File: src/rtl/bin2gray_pkg.sv
// Shared Gray-code helpers: width-generic conversion functions and a popcount,
// operating on MAX_W-bit zero-extended values so any WIDTH up to MAX_W can use them.
package bin2gray_pkg;

  localparam int unsigned MAX_W = 32;

  typedef logic [MAX_W-1:0] word_t;

  function automatic word_t bin2gray_f(input word_t x);
    return x ^ (x >> 1);
  endfunction

  // Zero-extended upper bits leave the prefix XOR unchanged, so any WIDTH <= MAX_W works.
  function automatic word_t gray2bin_f(input word_t g);
    word_t r;
    r[MAX_W-1] = g[MAX_W-1];
    for (int i = MAX_W - 2; i >= 0; i--) begin
      r[i] = r[i+1] ^ g[i];
    end
    return r;
  endfunction

  function automatic int unsigned popcount_f(input word_t x);
    int unsigned n;
    n = 0;
    for (int i = 0; i < MAX_W; i++) begin
      n += 32'(x[i]);
    end
    return n;
  endfunction

endpackage

File: src/rtl/bin2gray_g2b.sv
// Combinational Gray-to-binary inverse; also usable on the far side of a CDC.
module gray2bin #(
  parameter int unsigned WIDTH = 4
) (
  input  logic [WIDTH-1:0] g,
  output logic [WIDTH-1:0] bin
);

  // Prefix XOR from the MSB down; each bit depends on the one above it.
  always_comb begin
    bin[WIDTH-1] = g[WIDTH-1];
    for (int i = int'(WIDTH) - 2; i >= 0; i--) begin
      bin[i] = bin[i+1] ^ g[i];
    end
  end

endmodule

File: src/rtl/bin2gray.sv
// Binary-to-Gray converter with a zero-latency output, a registered output with
// valid flag, a single-bit-step checker and a Gray-to-binary round-trip self-check.
module bin2gray
  import bin2gray_pkg::*;
#(
  parameter int unsigned WIDTH = 4
) (
  input  logic             clk,
  input  logic             rst,
  input  logic [WIDTH-1:0] a,
  input  logic             in_valid,
  output logic [WIDTH-1:0] b,
  output logic [WIDTH-1:0] b_q,
  output logic             out_valid,
  output logic             step_err,
  output logic             rt_err
);

  logic [WIDTH-1:0] a_last;
  logic             have_prev;
  logic [WIDTH-1:0] chk_gray;
  logic [WIDTH-1:0] rt_bin;
  logic [WIDTH-1:0] a_diff;
  logic             adjacent;
  logic             step_bad;

  assign b = WIDTH'(bin2gray_f(MAX_W'(a)));

  // The step checker looks at its own copy of the Gray code so a corrupted value
  // can be injected there without disturbing b or b_q.
  assign chk_gray = b;

  gray2bin #(.WIDTH(WIDTH)) u_g2b (
    .g   (b),
    .bin (rt_bin)
  );

  assign a_diff   = a - a_last;
  assign adjacent = (a_diff == WIDTH'(1)) || (a_diff == {WIDTH{1'b1}});
  assign step_bad = have_prev && adjacent &&
                    (popcount_f(MAX_W'(chk_gray ^ b_q)) != 1);

  // NOTE: sequential state uses non-blocking assignments so every register sees
  // pre-edge values (step_bad compares against the old b_q/a_last, not the new ones).
  always_ff @(posedge clk or posedge rst) begin
    if (rst) begin
      b_q       <= '0;
      a_last    <= '0;
      have_prev <= 1'b0;
      out_valid <= 1'b0;
      step_err  <= 1'b0;
      rt_err    <= 1'b0;
    end else begin
      out_valid <= in_valid;
      if (in_valid) begin
        b_q       <= b;
        a_last    <= a;
        have_prev <= 1'b1;
        step_err  <= step_err | step_bad;
        rt_err    <= rt_err | (rt_bin != a);
      end
    end
  end

endmodule

File: config.mk
export PLATFORM = ihp-sg13g2
export DESIGN_NAME = bin2gray
export DESIGN_NICKNAME = d
export VERILOG_FILES = /design/src/rtl/bin2gray_pkg.sv /design/src/rtl/bin2gray_g2b.sv /design/src/rtl/bin2gray.sv
export SDC_FILE = /design/constraint.sdc
export NUM_CORES = 1
export LEC_CHECK = 0
export ABC_CLOCK_PERIOD_IN_PS = 1300
export BUFFER_PORTS_ARGS = -buffer_cell sg13g2_buf_2
export CELL_PAD_IN_SITES_DETAIL_PLACEMENT = 2
export CELL_PAD_IN_SITES_GLOBAL_PLACEMENT = 2
export CORE_AREA = 35 35 98 101
export CTS_CLUSTER_DIAMETER = 100
export DETAILED_ROUTE_END_ITERATION = 8
export DIE_AREA = 0 0 133 136
export PLACE_DENSITY = 0.78
export SETUP_SLACK_MARGIN = 0.4
export SLEW_MARGIN = 40
export SYNTH_ARGS = -nofsm -noshare
export SYNTH_HDL_FRONTEND = slang
export SYNTH_SLANG_ARGS = --single-unit
File: constraint.sdc
create_clock -name clk -period 1.3 [get_ports clk]
set_clock_uncertainty 0.15 [all_clocks]
set_input_delay 0.26 -clock clk [delete_from_list [all_inputs] [get_ports clk]]
set_output_delay 0.26 -clock clk [all_outputs]
set_load 0.02 [all_outputs]
==> results of run 1 <==
## state kept, by name, summed over array words and instances (netlist names)
register   count
out_valid      1
have_prev      1
a_last         4
step_err       1
b_q            3
## cell usage in the layout, fill, tap and decap left out, types with 4 or more instances in the layout
cell      netlist  final
buf_1           4     27
buf_16          0      6
buf_2           0     13
buf_8           1      9
dfrbpq_1       10      5
dfrbpq_2        0      5
mux2_1          5      5
nand2b_1        6      5
nor2_1          8      7
xnor2_1         7      7
xor2_1          4      4
## power breakdown
| group | total (mW) | internal (mW) | switching [mW] |
|---|---|---|---|
| clock network | 0.120 | 0.0462 | 0.0736 |
| registers | 0.471 | 0.446 | 0.0250 |
| logic | 0.333 | 0.192 | 0.141 |
| total | 0.924 | 0.684 | 0.240 |
## final cells by class
cell class	instances	share of cell area [%]
Timing Repair Buffer	54	40.2
Multi-Input combinational cell	51	31.8
Sequential cell	10	25.0
Clock buffer	3	1.37
Inverter	4	1.28
Tie cell	1	0.364
## worst max-delay path: cells and delay by family, from the launching register on
family | cells | cell delay, ps
DFF | 1 | 210
AOI/OAI and AO/OA | 3 | 460
and+or+nand+nor | 1 | 80
xor gates and xnor gates | 1 | 220
## per-stage QoR
step	utilization [%]	worst slack [ps]
detailed placement	35.4	-120
floorplan	-	122
CTS	49.1	167
finish	52.4	80.1
global placement	35.4	-43.5
global route	52.4	9.15
## per-layer routing
metal	track usage (%)	routed length (µm)
Metal5	0	0
Metal3	3.58	1490
Metal2	8.80	2630
Metal4	0	142
## repair_timing
item	CTS	global route
pin swaps	8	6
gates resized for setup	31	15
setup buffers	25	2
setup endpoints to repair	11	13
hold endpoints to repair	0	0
## worst paths after layout
path                       slack, ps   endpoint       from
min in group asynchronous        190     b_q[0]        rst
hold reg to reg                  190  have_prev  have_prev
setup / recovery                  80   step_err  a_last[3]
setup reg to reg                  80   step_err  a_last[3]
max in group asynchronous        600  a_last[2]        rst
hold / removal                    50  out_valid   in_valid
## cell families (layout without fill, tap and decap cells)
group | count (synthesis) | after routing
AND/OR/NAND/NOR | 25 | 25
AO/OA/AOI/OAI | 8 | 8
other | 1 | 1
flip-flops | 10 | 10
multiplexers | 7 | 7
buffers and inverters | 10 | 61
XOR/XNOR | 11 | 11
==> metrics.md, run 1 <==
| Metric | Value |
|---|---|
| FF+latch count, synth | `10` |
| DRT Pass-1 Iters | `4` |
| Clock sink total | `10` |
| Chip width | `133 µm` |
| Area taken by multi-input logic gates | `633 µm²` |
| Prevailing post-synth register cell | `dfrbpq_1` |
| First-pass GRT wire length | `just under 6000 µm` |
| Mapped Area | `between 0.001 and 0.0015 mm²` |
| Simple-Gate Fraction of Synth Area | `~18%` |
| Final Cycle Share | `between 90% and 100%` |
| Final Wtd Congestion | `between 0.4 and 0.5` |
| Max-fanout violation count | `0` |
| Pwr Density | `approximately 460 mW/mm²` |
| Gr ovfl total | `0` |
| Area post-placement | `around 0.0013 mm²` |
| Maximum vdd drop | `between 3000 and 4000 µV` |
| I/O Buffers | `16` |
| HPWL Detailed | `between 2000 and 2500 µm` |
| Vias post-DR | `about 730` |
| RSZ-0062 raised after global routing | `yes` |
| Largest net degree at the start of global routing | `9` |
| Final min period | `about 1200 ps` |
| Placed cell count | `93` |
| Core Area | `around 0.0038 mm²` |
| Final Instance Area | `0.00199 mm²` |
| Tapcells | `0` |
| Non-filler cells, final | `between 100 and 150` |
| Top cells by instance count after synthesis | `10 x dfrbpq_1, 8 x nor2_1, 7 x xnor2_1` |
| Synth area leaders | `dfrbpq_1 41%, xnor2_1 8.6%, mux2_1 7.7%, nor2_1 4.9%, xor2_1 4.9%` |
| Crit path cell chain | `xor2_1 -> nor2_2 -> a221oi_1 -> a221oi_1 -> a21o_1` |
| Storage cell area | `499 µm²` |
| Startpoint types | `flip-flop` |
| Row count | `16` |
| Fin. max-slew vios | `0` |
| Count leader, synth | `dfrbpq_1` |
| Max cap viols | `0` |
| All-Layer GR Usage | `between 2 and 3%` |
| Root Driver | `buf_2` |
| Synth top area share | `between 40% and 50%` |
| Max-Slew Margin vs Limit | `91.4%` |
| Clk Latency, worst-skew pair | `around 170 ps` |
| Syn avg cell area | `about 16 µm²` |
| Initial Util | `between 30% and 40%` |
| Drc violations | `0` |
| Final setup vio count | `0` |
| CP most frequent cell | `a221oi_1` |
| Mux share of post-synthesis cell area | `11.0%` |
| TritonCTS clock tree | `built` |
| DRT iter0 DRCs | `30` |
| Detail Route Antenna Nets | `0` |
| Filler cell count | `225` |
| Die height | `roughly 140 µm` |
| Setup TNS | `0 ps` |
| TritonCTS Buffers | `3` |
| Hold buffers post-CTS | `0` |
| H-tree depth | `1` |
| Area leader, netlist | `dfrbpq_1` |
| FMAX | `a little over 0.8 GHz` |
| Syn_nets | `79` |
| Share of cells above drive strength 1 | `35.8%` |
| Design Power | `just over 0.9 mW` |
| Worst setup EP type | `flip-flop` |
| Least-Margin Pin Slew | `roughly 210 ps` |
| Clock slew at reported path FFs | `~70 ps` |
| IO Pins | `18` |
| Vias in the first global route | `between 700 and 800` |
| Routed wire length | `about 4300 µm` |
| Worst reg-to-reg path cell count | `5` |
| Slowest-stage cell, CP | `xor2_1` |
| Main combinational cell family by area after synthesis | `simple AND/OR/NAND/NOR gates` |
| Fraction of synthesized cell area in xor and xnor cells | `13.5%` |
| Gate count of the mapped netlist | `between 70 and 80` |
| WHS | `about 54 ps` |
| Pleak | `approximately 130 nW` |
| CP arrival | `roughly 1100 ps` |
| Outcome | `finished, final reports clean` |
| Longest Clk Path Bufs | `2` |
| Hold WC Path Type | `primary input to flip-flop` |
| Register area share after synthesis | `around 41%` |
| Die area | `~0.018 mm²` |
| Ant. Diodes | `0` |
| Data required time of the worst path | `~1200 ps` |
| Number of hold violations in the final report | `0` |
| Vias/cell | `5.93` |
| Synth cell types | `25` |
| Area growth syn-to-layout | `68.4%` |
| Initial antenna violation count | `0` |
| WL/cell | `34.7 µm` |
| Post-synthesis compound-gate area fraction | `7.51%` |
| CP Max Fanout | `3` |
| Synthesis warning total | `1` |
| Worst Hold Depth | `1` |
| Setup CP Type | `flip-flop to flip-flop` |
| Final net count | `132` |
| Crit-path max cell delay | `approximately 220 ps` |
Power figures use the tool's default switching activity.
==> run 2: changes to the inputs <==
MAX_ROUTING_LAYER = Metal4   (was default)
==> run 2 against run 1 <==
Effect of this change:
- the flow now finishes with violations (negative setup slack)
- hold slack worse by 1.8 ps
- critical path depth up 2
- maximum frequency shrank 7.4%
- global-route usage grew 1.1 points
- final cell count unchanged
- worst setup slack worse by 98 ps
- first-iteration DRC count decreased by 50%
- total power rose by 0.16%
- sequential share of layout area is 0.068 points higher
- non-clock buffer count stayed put
- largest power group unchanged
- highest routed layer unchanged
==> metrics.md, run 2 (synthesis gave the netlist of run 1 again) <==
| Metric | Value |
|---|---|
| RSZ-0062 raised after global routing | `yes` |
| Violated checks | `negative setup slack` |
| Data required time of the worst path | `1200 ps (about the same)` |
| Flip-flop count of the largest register after layout | `4 (unchanged)` |
| Metal3 routed WL | `1460 µm (-2.3%)` |
| I/O Buffers | `16 (unchanged)` |
| Setup TNS | `-17.7 ps (-17.7 ps)` |
| CP arrival | `1220 ps (+90 ps)` |
| Metal2 Wirelength | `2760 µm (+4.8%)` |
| Clk Latency, worst-skew pair | `170 ps (about the same)` |
| FMAX | `0.759 GHz (-7.4%)` |
| Ant. Diodes | `0 (unchanged)` |
| Non-filler cells, final | `123 (unchanged)` |
| DR top layer | `Metal4` |
| Vias/cell | `5.79 (-2.3%)` |
| WP depth | `7 (+2)` |
| Max-Slew Margin vs Limit | `91.3% (-0.14 points)` |
| Most frequent cells in the layout | `27 x buf_1, 13 x buf_2, 9 x buf_8` |
| Pre-CTS WS | `-120 ps (unchanged)` |
| Pleak | `133 nW (-0.25%)` |
| HPWL Detailed | `2480 µm (unchanged)` |
| Final WS setup | `-17.7 ps (-97.8 ps)` |
| Outcome | `finished with violations` |
| Longest Clk Path Bufs | `2 (unchanged)` |
| Max-fanout violation count | `0 (unchanged)` |
| Worst Path Buf+Inv | `2 (+2)` |
| Die height | `136 µm (unchanged)` |
| CP Max Fanout | `3 (unchanged)` |
| DRT Pass-1 Iters | `4 (unchanged)` |
| Hold buffers post-CTS | `0 (unchanged)` |
| TritonCTS clock tree | `built` |
| RR Startpoint | `a_last[3]` |
| Number of hold violations in the final report | `0 (unchanged)` |
| Area post-placement | `0.00135 mm² (unchanged)` |
| Crit-path max cell delay | `230 ps (about the same)` |
| Final Instance Area | `0.00199 mm² (about the same)` |
| All-Layer GR Usage | `4.08% (+1.1 points)` |
| Final core occ | `52.4% (about the same)` |
| CP most frequent cell | `xnor2_1` |
| Most common cell after layout, fill and taps aside | `buf_1` |
| Routed wire length | `4270 µm (about the same)` |
| Filler cell count | `227 (+0.89%)` |
| Max cap viols | `0 (unchanged)` |
| Startpoint types | `primary input` |
| Vias post-DR | `712 (-2.3%)` |
| H-tree depth | `1 (unchanged)` |
| R2r setup slk | `-10 ps (-90 ps)` |
| Tapcells | `0 (unchanged)` |
| Area growth syn-to-layout | `68.6% (about the same)` |
| Placed cell count | `93 (unchanged)` |
| Largest net degree at the start of global routing | `9 (unchanged)` |
| Final Cycle Share | `101% (+7.5 points)` |
| Crit path cell chain | `buf_16 -> xnor2_1 -> xnor2_1 -> buf_1 -> nor2_1 -> a221oi_1 -> a21o_1` |
| Die area | `0.0181 mm² (unchanged)` |
| Regs by FF count | `a_last x4, b_q x3` |
| CP Capture Point | `step_err` |
| CP startpoint | `a[0]` |
| Critical path's top delay family | `XOR/XNOR gates` |
| Design Power | `0.925 mW (+0.16%)` |
| Detail Route Antenna Nets | `0 (unchanged)` |
| Final setup vio count | `1 (+1)` |
| Clock sink total | `10 (unchanged)` |
| First-pass GRT wire length | `5880 µm (+0.62%)` |
| Row count | `16 (unchanged)` |
| Final net count | `132 (unchanged)` |
| Pwr Density | `464 mW/mm² (about the same)` |
| Initial antenna violation count | `0 (unchanged)` |
| Hold WC Path Type | `primary input to flip-flop` |
| Gr ovfl total | `0 (unchanged)` |
| Least-Margin Pin Slew | `218 ps (+3.61 ps)` |
| Chip width | `133 µm (unchanged)` |
| WL/cell | `34.7 µm (about the same)` |
| Drc violations | `0 (unchanged)` |
| Fin. max-slew vios | `0 (unchanged)` |
| Worst r2r dst | `step_err` |
| Worst setup EP type | `flip-flop` |
| Root Driver | `buf_2` |
| TritonCTS Buffers | `3 (unchanged)` |
| Wire length on Metal4 | `52 µm (-63%)` |
| Maximum vdd drop | `5250 µV (+48%)` |
| Worst reg-to-reg path cell count | `5 (unchanged)` |
| Core Area | `0.00380 mm² (unchanged)` |
| Clock slew at reported path FFs | `60 ps (about the same)` |
| Share of cells above drive strength 1 | `36.6% (+0.81 points)` |
| WHS | `52.7 ps (-1.76 ps)` |
| Vias in the first global route | `766 (+0.79%)` |
| Initial Util | `31.1% (unchanged)` |
| Setup CP Type | `primary input to flip-flop` |
| IO Pins | `18 (unchanged)` |
| DRT iter0 DRCs | `15 (-50%)` |
| Largest Register | `a_last` |
| Final Wtd Congestion | `0.567 (+22%)` |
| Final min period | `1320 ps (+97.8 ps)` |
| Slowest-stage cell, CP | `xnor2_1` |
==> run 2: layout make-up <==
cell class              instances  area (µm²)  area share (%)
flip-flops and latches         10         501            25.1
clock buffers                   3        27.2            1.36
repair buffers                 54         800            40.1
tie cells                       1        7.26           0.364
multi-input cells              51         633            31.8
inverters                       4        25.4            1.27
==> run 2: worst reg2reg max path, stage by stage, from the launching register on <==
cell and delay [ps]:
dfrbpq_2 210, xor2_1 220, nor2_2 80, a221oi_1 230, a221oi_1 170, a21o_1 140
==> run 2: metal layers <==
metal / vias up / track usage [%]
Metal1: 347 / -
Metal2: 352 / 8.82
Metal3: 13 / 3.58
Metal4: 0 / 0
Metal5: - / -
==> run 2: worst min-delay path by stage <==
stage | startpoint | end | slack, ps | cells past startpoint
CTS | in_valid | out_valid | 50 | 1
detailed placement | step_err | step_err | 130 | 1
global placement | step_err | step_err | 130 | 1
global route | in_valid | out_valid | 40 | 1
floorplan | have_prev | have_prev | 130 | 1
finish | in_valid | out_valid | 50 | 1
==> run 2: what timing repair did <==
action,4_1_cts,5_1_grt
setup buffers,25,2
setup endpoints to repair,11,13
resized for setup,31,16
hold endpoints to repair,0,0
pin swaps,8,6
==> run 2: power breakdown <==
part	switching, mW	internal, mW
clock network	0.0707	0.0462
registers	0.0238	0.448
logic	0.145	0.192
==> run 3: changes to the inputs <==
CTS_BUF_LIST = sg13g2_buf_4 sg13g2_buf_8   (was default)
==> run 3 against run 2 <==
Effect of this change:
- the run now ends clean
- wire length up 4.1%
- maximum frequency is 5.5% higher
- non-clock buffer count decreased by 7
- die area did not move
- core utilization shrank 1.0 points
- count of clock-buffer cells in the layout stayed put
- hold slack gained 8.4 ps
- register-to-register slack improved by 70 ps
- global-route usage is 0.15 points lower
- sequential power up 2%
- design area fell by 2.0%
- first-iteration DRC count rose by 100%
- largest cell class unchanged
- largest power group unchanged
==> metrics.md, run 3 (synthesis gave the netlist of run 1 again) <==
| Metric | Value |
|---|---|
| RR Startpoint | `a_last[3]` |
| Pleak | `134 nW (+0.60%)` |
| Most frequent cells in the layout | `17 x buf_1, 12 x buf_8, 11 x buf_2` |
| Outcome | `finished, final reports clean` |
| Chip width | `133 µm (unchanged)` |
| HPWL Detailed | `2480 µm (unchanged)` |
| Initial Util | `31.1% (unchanged)` |
| Crit path cell chain | `buf_16 -> xnor2_1 -> xnor2_1 -> mux2_1 -> a22oi_1 -> a21o_1` |
| IO Pins | `18 (unchanged)` |
| I/O Buffers | `16 (unchanged)` |
| RSZ-0062 raised after global routing | `yes` |
| Final setup vio count | `0 (-1)` |
| TritonCTS Buffers | `3 (unchanged)` |
| Regs by FF count | `a_last x4, b_q x3` |
| FMAX | `0.800 GHz (+5.5%)` |
| Share of cells above drive strength 1 | `39.7% (+3.1 points)` |
| Ant. Diodes | `0 (unchanged)` |
| Worst Path Buf+Inv | `1 (-1)` |
| CP arrival | `1160 ps (-60 ps)` |
| Non-filler cells, final | `116 (-5.7%)` |
| Vias/cell | `6.22 (+7.4%)` |
| All-Layer GR Usage | `3.94% (-0.15 points)` |
| Worst setup EP type | `flip-flop` |
| Fin. max-slew vios | `0 (unchanged)` |
| Final net count | `125 (-5.3%)` |
| Startpoint types | `primary input` |
| Area post-placement | `0.00135 mm² (unchanged)` |
| First-pass GRT wire length | `5570 µm (-5.3%)` |
| Gr ovfl total | `0 (unchanged)` |
| Vias in the first global route | `721 (-5.9%)` |
| Slowest-stage cell, CP | `xnor2_1` |
| Clock slew at reported path FFs | `50 ps (about the same)` |
| Core Area | `0.00380 mm² (unchanged)` |
| Final Wtd Congestion | `0.567 (unchanged)` |
| Worst reg-to-reg path cell count | `5 (unchanged)` |
| Design Power | `0.985 mW (+6.4%)` |
| Placed cell count | `93 (unchanged)` |
| DRT Pass-1 Iters | `4 (unchanged)` |
| Worst r2r dst | `step_err` |
| Drc violations | `0 (unchanged)` |
| Final Cycle Share | `96.1% (-5.2 points)` |
| Setup TNS | `0 ps (+17.7 ps)` |
| Initial antenna violation count | `0 (unchanged)` |
| Routed wire length | `4440 µm (+4.1%)` |
| Hold buffers post-CTS | `0 (unchanged)` |
| Largest net degree at the start of global routing | `9 (unchanged)` |
| CP Max Fanout | `3 (unchanged)` |
| DRT iter0 DRCs | `30 (+15)` |
| WL/cell | `38.3 µm (+10%)` |
| Setup CP Type | `primary input to flip-flop` |
| Clk Latency, worst-skew pair | `170 ps (about the same)` |
| Max-fanout violation count | `0 (unchanged)` |
| Flip-flop count of the largest register after layout | `4 (unchanged)` |
| Clock sink total | `10 (unchanged)` |
| Detail Route Antenna Nets | `0 (unchanged)` |
| Tapcells | `0 (unchanged)` |
| Root Driver | `buf_4` |
| CP Capture Point | `step_err` |
| Die area | `0.0181 mm² (unchanged)` |
| R2r setup slk | `60 ps (+70 ps)` |
| CP most frequent cell | `xnor2_1` |
| Data required time of the worst path | `1210 ps (about the same)` |
| Longest Clk Path Bufs | `2 (unchanged)` |
| Max-Slew Margin vs Limit | `91.2% (-0.12 points)` |
| WHS | `61.2 ps (+8.44 ps)` |
| Die height | `136 µm (unchanged)` |
| Final Instance Area | `0.00195 mm² (-2.0%)` |
| Pwr Density | `504 mW/mm² (+8.6%)` |
| Maximum vdd drop | `4150 µV (-21%)` |
| Least-Margin Pin Slew | `221 ps (+2.98 ps)` |
| Vias post-DR | `721 (+1.3%)` |
| H-tree depth | `1 (unchanged)` |
| Hold WC Path Type | `primary input to flip-flop` |
| Crit-path max cell delay | `230 ps (about the same)` |
| WP depth | `6 (-1)` |
| Most common cell after layout, fill and taps aside | `buf_1` |
| Final min period | `1250 ps (-68.2 ps)` |
| Final WS setup | `50.5 ps (+68.2 ps)` |
| Pre-CTS WS | `-120 ps (unchanged)` |
| Area growth syn-to-layout | `65.2%` |
| Largest Register | `a_last` |
| Final core occ | `51.4% (-1.0 points)` |
| Critical path's top delay family | `XOR/XNOR gates` |
| Number of hold violations in the final report | `0 (unchanged)` |
| Row count | `16 (unchanged)` |
| CP startpoint | `a[0]` |
| Max cap viols | `0 (unchanged)` |
| TritonCTS clock tree | `built` |
-- run 3: cell types whose count changed in the layout (fill, tap and decap cells not counted), moves of 2 or more --
cell | before | now
buf_4 | 2 | 5
buf_8 | 9 | 12
buf_1 | 27 | 17
buf_2 | 13 | 11
-- run 3: worst min path at each step --
stage	start	to	cells after the start
global route	in_valid	out_valid	1
CTS	in_valid	out_valid	1
floorplan	have_prev	have_prev	1
global placement	step_err	step_err	1
finish	in_valid	out_valid	1
detailed placement	step_err	step_err	1
-- run 3: area by class of cell --
| class | count | area (µm²) |
|---|---|---|
| flip-flops and latches | 10 | 503 |
| tie cells | 1 | 7.26 |
| repair buffers | 47 | 762 |
| fillers | 235 | 1850 |
| multi-input cells | 51 | 613 |
| inverters | 4 | 25.4 |
| clock buffers | 3 | 43.5 |
-- run 3: worst reg2reg max path: stages, from the launching register on --
cell and delay (ps):
dfrbpq_2 210, xnor2_1 180, and3_1 170, a221oi_1 90
a221oi_1 180, a21o_1 140
-- run 3: what timing repair did --
action / CTS / global route
setup buffers: 16 / 4
pin swaps: 8 / 2
gates resized for setup: 33 / 15
setup endpoints to repair: 10 / 12
-- run 3: routing by layer --
metal | part of all wire, % | global-route usage (%) | vias to the layer above | wire length, µm
Metal1 | - | - | 335 | -
Metal2 | 62 | 8.54 | 368 | 2760
Metal3 | 35 | 3.42 | 18 | 1580
Metal4 | 2.3 | 0 | 0 | 102
Metal5 | 0 | - | - | 0
-- run 3: power by group --
group | internal (mW) | total (mW) | switching [mW]
clock | 0.0851 | 0.169 | 0.0834
combinational | 0.194 | 0.337 | 0.143
sequential | 0.451 | 0.479 | 0.0286
total | 0.730 | 0.985 | 0.255
